File: src/rtl/pn_gen.sv
// Fibonacci-style PN/LFSR generator with seed load, period measurement and zero-seed lockup guard.
// One step per cycle when run|step; outputs are registered and update on the advancing edge; no backpressure.
module pn_gen #(
  parameter int            N            = 6,
  parameter logic [N-1:0]  TAPS         = 6'b110000,
  parameter logic [N-1:0]  DEFAULT_SEED = {{(N-1){1'b0}}, 1'b1},
  parameter int            CW           = 16
) (
  input  logic          clock,
  input  logic          new_Game,
  input  logic          seed_load,
  input  logic [N-1:0]  seed,
  input  logic          run,
  input  logic          step,
  output logic [N-1:0]  pn,
  output logic          pn_valid,
  output logic          wrap,
  output logic          lockup,
  output logic [CW-1:0] period
);

  logic [N-1:0]  state_q, state_d;
  logic [N-1:0]  ref_seed_q, ref_seed_d;
  logic [CW-1:0] step_cnt_q, step_cnt_d;
  logic [CW-1:0] period_q, period_d;
  logic          pn_valid_q, pn_valid_d;
  logic          wrap_q, wrap_d;
  logic          lockup_q, lockup_d;

  logic          adv;
  logic          seed_zero;
  logic [N-1:0]  seed_eff;
  logic          fb;
  logic [N-1:0]  next_state;

  assign adv        = run | step;
  assign seed_zero  = (seed == '0);
  assign seed_eff   = seed_zero ? DEFAULT_SEED : seed;
  assign fb         = ^(state_q & TAPS);
  assign next_state = {state_q[N-2:0], fb};

  always_comb begin
    state_d    = state_q;
    ref_seed_d = ref_seed_q;
    step_cnt_d = step_cnt_q;
    period_d   = period_q;
    pn_valid_d = 1'b0;
    wrap_d     = 1'b0;
    lockup_d   = 1'b0;
    if (seed_load) begin
      // A load swallows any concurrent advance request.
      state_d    = seed_eff;
      ref_seed_d = seed_eff;
      step_cnt_d = '0;
      lockup_d   = seed_zero;
    end else if (adv) begin
      state_d    = next_state;
      pn_valid_d = 1'b1;
      if (next_state == ref_seed_q) begin
        wrap_d     = 1'b1;
        period_d   = step_cnt_q + CW'(1);
        step_cnt_d = '0;
      end else if (step_cnt_q != '1) begin
        step_cnt_d = step_cnt_q + CW'(1);
      end
    end
  end

  always_ff @(posedge clock or posedge new_Game) begin
    if (new_Game) begin
      state_q    <= DEFAULT_SEED;
      ref_seed_q <= DEFAULT_SEED;
      step_cnt_q <= '0;
      period_q   <= '0;
      pn_valid_q <= 1'b0;
      wrap_q     <= 1'b0;
      lockup_q   <= 1'b0;
    end else begin
      state_q    <= state_d;
      ref_seed_q <= ref_seed_d;
      step_cnt_q <= step_cnt_d;
      period_q   <= period_d;
      pn_valid_q <= pn_valid_d;
      wrap_q     <= wrap_d;
      lockup_q   <= lockup_d;
    end
  end

  assign pn       = state_q;
  assign pn_valid = pn_valid_q;
  assign wrap     = wrap_q;
  assign lockup   = lockup_q;
  assign period   = period_q;

endmodule

File: config.mk
export PLATFORM = ihp-sg13g2
export DESIGN_NAME = pn_gen
export DESIGN_NICKNAME = d
export VERILOG_FILES = /design/src/rtl/pn_gen.sv
export SDC_FILE = /design/constraint.sdc
export NUM_CORES = 1
export LEC_CHECK = 0
export ABC_AREA = 1
export ABC_CLOCK_PERIOD_IN_PS = 1900
export BUFFER_PORTS_ARGS = -buffer_cell sg13g2_buf_4
export CORE_MARGIN = 25
export CORE_UTILIZATION = 56
export DETAILED_ROUTE_END_ITERATION = 10
export PLACE_DENSITY = 0.83
export SYNTH_ARGS = -nofsm -noshare
export SYNTH_HDL_FRONTEND = slang
export SYNTH_SLANG_ARGS = --single-unit
File: constraint.sdc
create_clock -name clock -period 1.9 [get_ports clock]
set_input_delay 0.38 -clock clock [delete_from_list [all_inputs] [get_ports clock]]
set_output_delay 0.38 -clock clock [all_outputs]
set_load 0.01 [all_outputs]
==> results of run 1 <==
==> where the power goes <==
part           total [mW]  internal [mW]  switching, mW
registers            1.45           1.42         0.0330
logic               0.196          0.101         0.0947
clock network       0.376          0.175          0.200
==> worst max-delay path by stage <==
stage	from	cells after the start	to	slack, ns
floorplan	step_cnt_q[0]$_DFFE_PP0P_	11	step_cnt_q[0]$_DFFE_PP0P_	0.27
finish	step_cnt_q[0]$_DFFE_PP0P_	11	step_cnt_q[0]$_DFFE_PP0P_	0.15
CTS	step_cnt_q[0]$_DFFE_PP0P_	11	step_cnt_q[5]$_DFFE_PP0P_	0.13
global route	step_cnt_q[0]$_DFFE_PP0P_	11	step_cnt_q[4]$_DFFE_PP0P_	0.01
detailed placement	step_cnt_q[0]$_DFFE_PP0P_	11	step_cnt_q[5]$_DFFE_PP0P_	0.15
global placement	step_cnt_q[0]$_DFFE_PP0P_	11	step_cnt_q[0]$_DFFE_PP0P_	0.27
==> cell families (layout without fill, tap and decap cells) <==
kind of cell / Yosys count / count (layout) / synth area share, %
AND/OR/NAND/NOR: 98 / 98 / 21.1
AO/OA/AOI/OAI: 19 / 19 / 4.44
flip-flops: 47 / 47 / 56.4
multiplexers: 15 / 15 / 6.66
buffers and inverters: 29 / 94 / 6.04
XOR/XNOR: 15 / 15 / 5.33
==> worst min-delay path: stages (launching register included) <==
cell             delay, ns
sg13g2_dfrbpq_1       0.18
sg13g2_nand2_1        0.04
sg13g2_nand2_1        0.04
==> flip-flops by register name, indices dropped and copies added (netlist names) <==
register	count
ref_seed_q	6
pn_valid	1
wrap	1
pn	6
period	16
lockup	1
step_cnt_q	16
==> per-layer routing <==
layer	track usage, %	part of all wire [%]
Metal2	15.3	57
Metal3	8.62	41
Metal4	0	2.8
Metal5	0	0
==> layout by cell type, fill, tap and decap left out <==
cell / instances
sg13g2_o21ai_1: 10
sg13g2_nand4_1: 18
sg13g2_dfrbpq_1: 47
sg13g2_buf_2: 1
sg13g2_xnor2_1: 7
sg13g2_nor4_1: 1
sg13g2_nor3_1: 2
sg13g2_nor2_1: 3
sg13g2_buf_4: 44
sg13g2_a22oi_1: 2
sg13g2_nor3_2: 4
sg13g2_buf_1: 28
sg13g2_nand3_1: 10
sg13g2_mux2_1: 15
sg13g2_a21oi_1: 6
sg13g2_nand2_1: 50
sg13g2_xor2_1: 8
sg13g2_nor2b_1: 6
sg13g2_a21oi_2: 1
sg13g2_and3_1: 1
sg13g2_nand2_2: 2
sg13g2_and2_1: 1
sg13g2_inv_1: 20
sg13g2_inv_2: 1
==> area by class of cell <==
type                       instances  area [um^2]  area share [%]
clock buffer                       9          131            2.72
clock inverter                     1         5.44           0.113
inverter                          20          111            2.30
multi-input combinational        147         1530            31.9
sequential                        47         2300            47.9
timing repair buffer              64          720            15.0
==> through the flow <==
step	hold slack, ns	worst slack, ns
3_3_place_gp	0.279	0.270
3_5_place_dp	0.287	0.151
2_1_floorplan	0.265	0.266
5_1_grt	0.316	0.0142
4_1_cts	0.299	0.132
6_report	0.299	0.148
==> repair_timing <==
item / CTS / global route
setup buffers: 0 / 4
resized for setup: 0 / 0
endpoints found under the setup margin: 0 / 8
==> metrics.yaml, run 1 <==
timing:
  fanout_violations: 0
  timing.max_slew.rel_slack_pct: 89.6
  period_utilization_pct: 92.2
  finalSetupTns_ns: 0
  final_max_slew_viol_count: 0
  timing.final.crit_period_ns: 1.75
  worst_slew_pin_slew_ns: 0.260
  clock.fmax_ghz: 0.571
  count_of_endpoints_failing_hold_in_the_final_timing_report: 0
  finish_stage_setup_viols: 0
  fin_skew_ns: 0.00789
  rsz0062_at_grt: "no"
global_route:
  grt_overflow_total: 0
  global_route.usage.total_pct: 5.80
  pin_count_of_the_biggest_net_entering_global_routing: 9
  grt_pass1_vias: 1806
  antenna_found_initial: 0
  first_pass_grt_wire_length_mm: 11.6
synth:
  synth_cell_types: 24
  synth.cell_area_mm2: 0.00408
  yosysWarningCount: 1
  netlist_instances: 223
  netlist_top_cells_area: "sg13g2_dfrbpq_1 56%, sg13g2_nand2_1 8.9%, sg13g2_mux2_1 6.7%, sg13g2_nand4_1 4.8%, sg13g2_xor2_1 2.8%"
  yosys_most_used_dff: "sg13g2_dfrbpq_1"
  synth_top_cell_area_share_pct: 56.4
  synth_seq_cells: 47
  synth_largest_area_cell: "sg13g2_dfrbpq_1"
  postSynthAreaPerCell_um2: 18.3
  post-synth-top-count-cell: "sg13g2_nand2_1"
  synth_fp_nets: 234
  yosysSeqAreaShare_pct: 56.4
  synthTopCellsByCount: "50 x sg13g2_nand2_1, 47 x sg13g2_dfrbpq_1, 19 x sg13g2_inv_1"
worst_setup_path:
  reg2reg_from: "step_cnt_q[0]$_DFFE_PP0P_"
  reg2reg_setup_slack_ns: 0.15
  worst-path-buf-inv: 2
  critPathMaxStageDelay_ns: 0.25
  cp.arrival_ns: 1.87
  reg2reg_to: "step_cnt_q[0]$_DFFE_PP0P_"
  cp_top_family: "simple AND/OR/NAND/NOR gates"
  critPathKind: "flip-flop to flip-flop"
  cp-end-kind: "flip-flop"
  critical_path.cell_chain: "nand2_2, nor3_2, nand4_1, nor3_2, nand4_1, nor3_2, buf_1, nand3_1, buf_1, nand4_1, nand2_1"
  worst-endpoint-required_ns: 2.01
  worst_setup_path_start_kind: "flip-flop"
  path_max_fanout: 5
  cpMaxStageDelayCell: "sg13g2_dfrbpq_1"
  worst-r2r-cell-count: 11
clock_tree:
  cts_sinks: 47
  cts.path.max_buffers: 2
  numCtsBuffers: 9
  cts-hold-fix-buffers: 0
  clock_tree_from_tritoncts: "built"
  clk_pin_slew_ns: 0.05
  cts_root_buffer: "sg13g2_buf_4"
  clock_tree.htree_level_count: 3
  worst_skew_pair.late_latency_ns: 0.23
floorplanning:
  die-width_um: 135
  die_area_mm2: 0.0183
  core-area_mm2: 0.00707
  core.rowCount: 22
  die_h_um: 135
  nWellTaps: 0
  ioPinCount: 36
  starting_density_of_the_core_pct: 57.8
worst_hold_path:
  hold_path.startpoint: "step_cnt_q[8]$_DFFE_PP0P_"
  hp-class: "flip-flop to flip-flop"
  holdPathStages: 2
  whs_endpoint: "step_cnt_q[8]$_DFFE_PP0P_"
cells_and_area:
  layout.core_utilization_pct: 68.0
  fin_nets: 300
  ant_diodes: 0
  post_route_cells_drive_above_1_share_pct: 18.4
  area_delta_synth_final_pct: 17.6
  final_design_area_no_fill_mm2: 0.00480
  layoutNonFillerInstCount: 288
  layout.filler_cells: 360
detailed_routing:
  drt-total-wl_mm: 7.21
  vias: 1732
  detail_route.wirelength.metal2_mm: 4.09
  wl_metal3_mm: 2.92
  metal4_length_um: 199
  firstDrtPassIters: 4
  drt_first_iter_violations: 107
  wl_per_cell_um: 25.0
  antenna_left: 0
  drc_errors: 0
  detail_route.vias_per_cell: 6.01
run_status:
  run_status: "completed"
place:
  final_estimated_routing_congestion_in_global_placement: 0.494
  count_of_input_and_output_buffers: 35
  placed_cell_area_mm2: 0.00464
  dp.cells: 274
  hpwlAfterDp_mm: 5.75
run:
  maxCapViolations: 0
pwr:
  power.static_leakage_nw: 168
  power_per_cell_area_mw_per_mm2: 421
  power.ir.vdd_worst_mv: 2.47
  design_power_total_mw: 2.02
Note: power is estimated with default switching activity, not from simulation.
==> inputs of run 2 (changes only) <==
--- a/config.mk
+++ b/config.mk
@@ -12,6 +12,7 @@
 export CORE_UTILIZATION = 56
 export DETAILED_ROUTE_END_ITERATION = 10
 export PLACE_DENSITY = 0.83
+export REMOVE_ABC_BUFFERS = 1
 export SYNTH_ARGS = -nofsm -noshare
 export SYNTH_HDL_FRONTEND = slang
 export SYNTH_SLANG_ARGS = --single-unit
==> run 2 against run 1 <==
Compared with the run above:
- clock power about the same
- critical path type unchanged
- count of clock-buffer cells in the layout unchanged
- largest cell class unchanged
- wire length decreased by 5.7%
- worst setup slack improved by 0.023 ns
- first-iteration DRC count decreased by 32%
- sequential share of layout area increased by 0.44 points
- total power about the same
- largest power group unchanged
- global-route usage decreased by 0.34 points
- non-clock buffer count decreased by 6
- sequential power about the same
==> metrics.yaml, run 2 (synthesized netlist as in run 1, its figures left out) <==
run_status:
  run_status: "completed"
global_route:
  grt_overflow_total: 0
  global_route.usage.total_pct: 5.45
  antenna_found_initial: 0
  first_pass_grt_wire_length_mm: 11.1
  grt_pass1_vias: 1700
  pin_count_of_the_biggest_net_entering_global_routing: 9
timing:
  timing.final.crit_period_ns: 1.73
  rsz0062_at_grt: "no"
  clock.fmax_ghz: 0.578
  timing.max_slew.rel_slack_pct: 89.4
  final_max_slew_viol_count: 0
  finish_stage_setup_viols: 0
  period_utilization_pct: 91.0
  fanout_violations: 0
  finalSetupTns_ns: 0
  fin_skew_ns: 0.00486
  worst_slew_pin_slew_ns: 0.265
  count_of_endpoints_failing_hold_in_the_final_timing_report: 0
  timing.hold.ws_ns: 0.298
cells_and_area:
  layout_common_cells: "50 x sg13g2_nand2_1, 47 x sg13g2_dfrbpq_1, 44 x sg13g2_buf_4, 22 x sg13g2_buf_1, 20 x sg13g2_inv_1"
  area_delta_synth_final_pct: 16.6
  post_route_cells_drive_above_1_share_pct: 18.8
  layout_commonest_cell: "sg13g2_nand2_1"
  final_design_area_no_fill_mm2: 0.00476
  layout.core_utilization_pct: 67.4
  fin_nets: 294
  ant_diodes: 0
place:
  placed_cell_area_mm2: 0.00461
  hpwlAfterDp_mm: 5.35
  count_of_input_and_output_buffers: 35
  final_estimated_routing_congestion_in_global_placement: 0.502
pwr:
  power.static_leakage_nw: 173
  internal-power_mw: 1.69
  switching_share_pct: 16.2
  power_per_cell_area_mw_per_mm2: 424
  p_sw_uw: 327
  power.ir.vdd_worst_mv: 3.76
  clock_power_share_pct: 18.6
  power.combinational.fraction_pct: 9.7
  pwr-share-seq_pct: 71.8
detailed_routing:
  metal4_length_um: 233
  drc_errors: 0
  vias: 1702
  drt_first_iter_violations: 73
  wl_per_cell_um: 24.1
  wl_metal3_mm: 2.81
  firstDrtPassIters: 4
  antenna_left: 0
  detail_route.vias_per_cell: 6.04
  drt-total-wl_mm: 6.80
  detail_route.wirelength.metal2_mm: 3.76
clock_tree:
  clock_tree_from_tritoncts: "built"
  clk_pin_slew_ns: 0.04
  clock_tree.htree_level_count: 3
  cts_root_buffer: "sg13g2_buf_4"
  numCtsBuffers: 9
  cts_sinks: 47
  cts.path.max_buffers: 2
  worst_skew_pair.late_latency_ns: 0.23
worst_setup_path:
  cp-end-kind: "flip-flop"
  critical_path.cell_chain: "nand2_2, nor3_2, nand4_1, nor3_2, nand4_1, nor3_2, nand4_1, nand2_2, buf_2, nand2_1, nand2_1"
  worst_setup_path_start_kind: "flip-flop"
  critPathMaxStageDelay_ns: 0.24
  critPathKind: "flip-flop to flip-flop"
  worst-endpoint-required_ns: 2.01
  path_max_fanout: 8
  cpMaxStageDelayCell: "sg13g2_dfrbpq_1"
  cp.arrival_ns: 1.84
floorplanning:
  die_h_um: 135
  core-area_mm2: 0.00707
  ioPinCount: 36
  die-width_um: 135
  die_area_mm2: 0.0183
  nWellTaps: 0
  starting_density_of_the_core_pct: 57.8
  core.rowCount: 22
worst_hold_path:
  hp-class: "flip-flop to flip-flop"
run:
  maxCapViolations: 0
## run 2: changes by cell type in the layout (fill, tap and decap cells not counted), sizes merged
cell,change
buf,-6
## run 2: critical path: cells and delay by family (launching register included)
kind,cells,cell delay [ns]
buffers and inverters,1,0.15
and+or+nand+nor,10,1.22
DFF,1,0.24
## run 2: path summary, 6_finish.rpt
path / start / endpoint / slack (ns) / cells past startpoint
worst min register to register: step_cnt_q[8]$_DFFE_PP0P_ / step_cnt_q[8]$_DFFE_PP0P_ / 0.30 / 2
worst max-delay path: step_cnt_q[0]$_DFFE_PP0P_ / step_cnt_q[2]$_DFFE_PP0P_ / 0.17 / 11
max in group asynchronous: new_Game / pn_valid$_DFF_PP0_ / 0.92 / 4
worst max register to register: step_cnt_q[0]$_DFFE_PP0P_ / step_cnt_q[2]$_DFFE_PP0P_ / 0.17 / 11
worst min-delay path: step_cnt_q[8]$_DFFE_PP0P_ / step_cnt_q[8]$_DFFE_PP0P_ / 0.30 / 2
min in group asynchronous: new_Game / period[3]$_DFFE_PP0P_ / 0.44 / 2
## run 2: stage by stage
| step | setup WS, ns | cells | total power, mW |
|---|---|---|---|
| 2_1_floorplan | 0.102 | 214 | 1.55 |
| 3_3_place_gp | 0.266 | 270 | 1.66 |
| 3_5_place_dp | 0.157 | 270 | 1.66 |
| 4_1_cts | 0.136 | 280 | 2.03 |
| 5_1_grt | 0.00775 | 282 | 2.09 |
| 6_report | 0.171 | 282 | 2.02 |
## run 2: routing by layer
metal,vias up,GRT usage [%],share of wire [%]
Metal1,903,-,-
Metal2,760,14.7,55
Metal3,39,7.85,41
Metal5,-,0,0
Metal4,0,0.129,3.4
## run 2: timing repair
| action | in CTS | in global routing |
|---|---|---|
| setup buffers | 0 | 2 |
| endpoints found under the hold margin | 0 | 0 |
| hold buffers | 0 | 0 |
| gates resized for setup | 0 | 0 |
| endpoints found under the setup margin | 0 | 8 |
## run 2: cell type report
cell class / instances / area, um^2
clock inverters: 1 / 5.44
fillers: 332 / 2300
flip-flops and latches: 47 / 2300
repair buffers: 58 / 677
clock buffers: 9 / 131
inverters: 20 / 111
multi-input cells: 147 / 1530
## run 2: power by group through the flow
stage	Sequential, mW	Clock [mW]	Combinational (mW)
2_1_floorplan	1.47	0	0.0854
3_3_place_gp	1.46	0	0.195
3_5_place_dp	1.46	0	0.198
4_1_cts	1.45	0.385	0.199
5_1_grt	1.45	0.418	0.217
6_report	1.45	0.375	0.195
==> inputs of run 3 (changes only) <==
==> constraint.sdc (replaced) <==
create_clock -name clock -period 1.9 [get_ports clock]
set_input_delay 0.19 -clock clock [delete_from_list [all_inputs] [get_ports clock]]
set_output_delay 0.19 -clock clock [all_outputs]
set_load 0.01 [all_outputs]
==> run 3 against run 2 <==
Compared with the run above:
- total power increased by 0.31%
- wire length shrank 0.35%
- non-clock buffer count up 5
- first-iteration DRC count up 34%
- worst hold slack got worse by 0.16 ns
- clock power up 2%
- combinational power barely moved
==> metrics.yaml, run 3 (synthesized netlist as in run 1, its figures left out) <==
global_route:
  grt_overflow_total: 0
  global_route.usage.total_pct: 5.52
  grt_pass1_vias: 1771
  pin_count_of_the_biggest_net_entering_global_routing: 9
  first_pass_grt_wire_length_mm: 11.1
  antenna_found_initial: 0
worst_setup_path:
  worst-r2r-cell-count: 11
  cp-end-kind: "flip-flop"
  cpMaxStageDelayCell: "sg13g2_dfrbpq_1"
  critical_path.cell_chain: "nand2_2, nor3_2, nand4_1, nor3_2, nand4_1, nor3_2, nand4_1, nand2_2, buf_2, nand2_1, nand2_1"
  path_max_fanout: 8
  cp.arrival_ns: 1.84
  worst_setup_path_start_kind: "flip-flop"
  critPathKind: "flip-flop to flip-flop"
  reg2reg_from: "step_cnt_q[0]$_DFFE_PP0P_"
  cp_top_family: "simple AND/OR/NAND/NOR gates"
  reg2reg_setup_slack_ns: 0.17
  worst-endpoint-required_ns: 2.01
  reg2reg_to: "step_cnt_q[5]$_DFFE_PP0P_"
  critPathMaxStageDelay_ns: 0.24
  worst-path-buf-inv: 1
place:
  count_of_input_and_output_buffers: 35
  pre_cts_setup_slack_ns: 0.129
  final_estimated_routing_congestion_in_global_placement: 0.502
  hpwlAfterDp_mm: 5.28
detailed_routing:
  firstDrtPassIters: 4
  wl_per_cell_um: 23.6
  vias: 1692
  drc_errors: 0
  drt-total-wl_mm: 6.77
  detail_route.vias_per_cell: 5.90
  drt_first_iter_violations: 98
  antenna_left: 0
floorplanning:
  die_area_mm2: 0.0183
  core.rowCount: 22
  core-area_mm2: 0.00707
  starting_density_of_the_core_pct: 57.8
  die_h_um: 135
  nWellTaps: 0
  die-width_um: 135
  ioPinCount: 36
cells_and_area:
  layout_common_cells: "50 x sg13g2_nand2_1, 47 x sg13g2_dfrbpq_1, 44 x sg13g2_buf_4, 27 x sg13g2_buf_1, 20 x sg13g2_inv_1"
  post_route_cells_drive_above_1_share_pct: 18.5
  layout.filler_cells: 344
  ant_diodes: 0
  multi_input_comb_area_mm2: 0.00153
  fin_nets: 299
  seqCellArea_mm2: 0.00230
  layout_commonest_cell: "sg13g2_nand2_1"
  area_delta_synth_final_pct: 17.5
  layout.core_utilization_pct: 67.9
timing:
  finalSetupTns_ns: 0
  timing.max_slew.rel_slack_pct: 89.9
  clock.fmax_ghz: 0.578
  worst_slack_ns: 0.169
  fanout_violations: 0
  fin_skew_ns: 0.00651
  rsz0062_at_grt: "no"
  finish_stage_setup_viols: 0
  timing.hold.ws_ns: 0.141
  timing.final.crit_period_ns: 1.73
  count_of_endpoints_failing_hold_in_the_final_timing_report: 0
  final_max_slew_viol_count: 0
  period_utilization_pct: 91.1
  worst_slew_pin_slew_ns: 0.253
clock_tree:
  numCtsBuffers: 9
  cts_sinks: 47
  clk_pin_slew_ns: 0.05
  cts_root_buffer: "sg13g2_buf_4"
  cts-hold-fix-buffers: 0
  cts.path.max_buffers: 2
  clock_tree_from_tritoncts: "built"
  worst_skew_pair.late_latency_ns: 0.23
  clock_tree.htree_level_count: 3
pwr:
  power.static_leakage_nw: 170
  design_power_total_mw: 2.03
  power.ir.vdd_worst_mv: 2.84
  power_per_cell_area_mw_per_mm2: 422
run:
  maxCapViolations: 0
run_status:
  run_status: "completed"
worst_hold_path:
  hp-class: "input port to flip-flop"
  holdPathStages: 3
  whs_endpoint: "ref_seed_q[4]$_DFFE_PP0P_"
  hold_path.startpoint: "seed[4]"
==> run 3: timing repair <==
action                                 4_1_cts  5_1_grt
setup buffers                                0        6
endpoints found under the hold margin        0        0
setup endpoints to repair                    0       11
gates resized for setup                      0        0
==> run 3: where the power goes <==
group          switching (mW)  total, mW  internal (mW)
Combinational          0.0939      0.196          0.102
Sequential             0.0326       1.45           1.42
Clock                   0.206      0.381          0.176
==> run 3: how the worst max path moves through the flow <==
stage | from | depth (start not counted) | slack (ns) | to
final | step_cnt_q[0]$_DFFE_PP0P_ | 11 | 0.17 | step_cnt_q[5]$_DFFE_PP0P_
after global placement | step_cnt_q[0]$_DFFE_PP0P_ | 11 | 0.24 | step_cnt_q[0]$_DFFE_PP0P_
after global routing | step_cnt_q[0]$_DFFE_PP0P_ | 10 | 0.009 | step_cnt_q[1]$_DFFE_PP0P_
after detailed placement | step_cnt_q[0]$_DFFE_PP0P_ | 11 | 0.13 | step_cnt_q[0]$_DFFE_PP0P_
after floorplan | step_cnt_q[0]$_DFFE_PP0P_ | 9 | 0.10 | period[15]$_DFFE_PP0P_
after CTS | step_cnt_q[0]$_DFFE_PP0P_ | 11 | 0.11 | step_cnt_q[0]$_DFFE_PP0P_
==> run 3: metrics by stage <==
step,cells,cell area (um^2)
floorplan,214,3950
global placement,271,4620
detailed placement,271,4620
CTS,281,4750
global route,287,4800
finish,287,4800
==> run 3: metal layers <==
layer   global-route usage [%]  wire length (um)  vias to the layer above
Metal4                       0                82                        0
Metal2                    14.8              3830                      762
Metal1                       -                 -                      914
Metal3                    8.05              2860                       16
Metal5                       0                 0                        -
==> run 3: final cells by class <==
type                            count  area share (%)
Sequential cell                    47            48.0
Multi-Input combinational cell    147            32.0
Timing Repair Buffer               63            14.9
Clock buffer                        9            2.72
Inverter                           20            2.31
Clock inverter                      1           0.113
==> run 3: worst reg2reg max path, stage by stage, from the launching register on <==
cell and delay (ns):
sg13g2_dfrbpq_1 0.24, sg13g2_nand2_2 0.10, sg13g2_nor3_2 0.14, sg13g2_nand4_1 0.18, sg13g2_nor3_2 0.11, sg13g2_nand4_1 0.19
sg13g2_nor3_2 0.18, sg13g2_nand4_1 0.15, sg13g2_nand2_2 0.08, sg13g2_buf_2 0.13, sg13g2_nand2_1 0.07, sg13g2_nand2_1 0.04
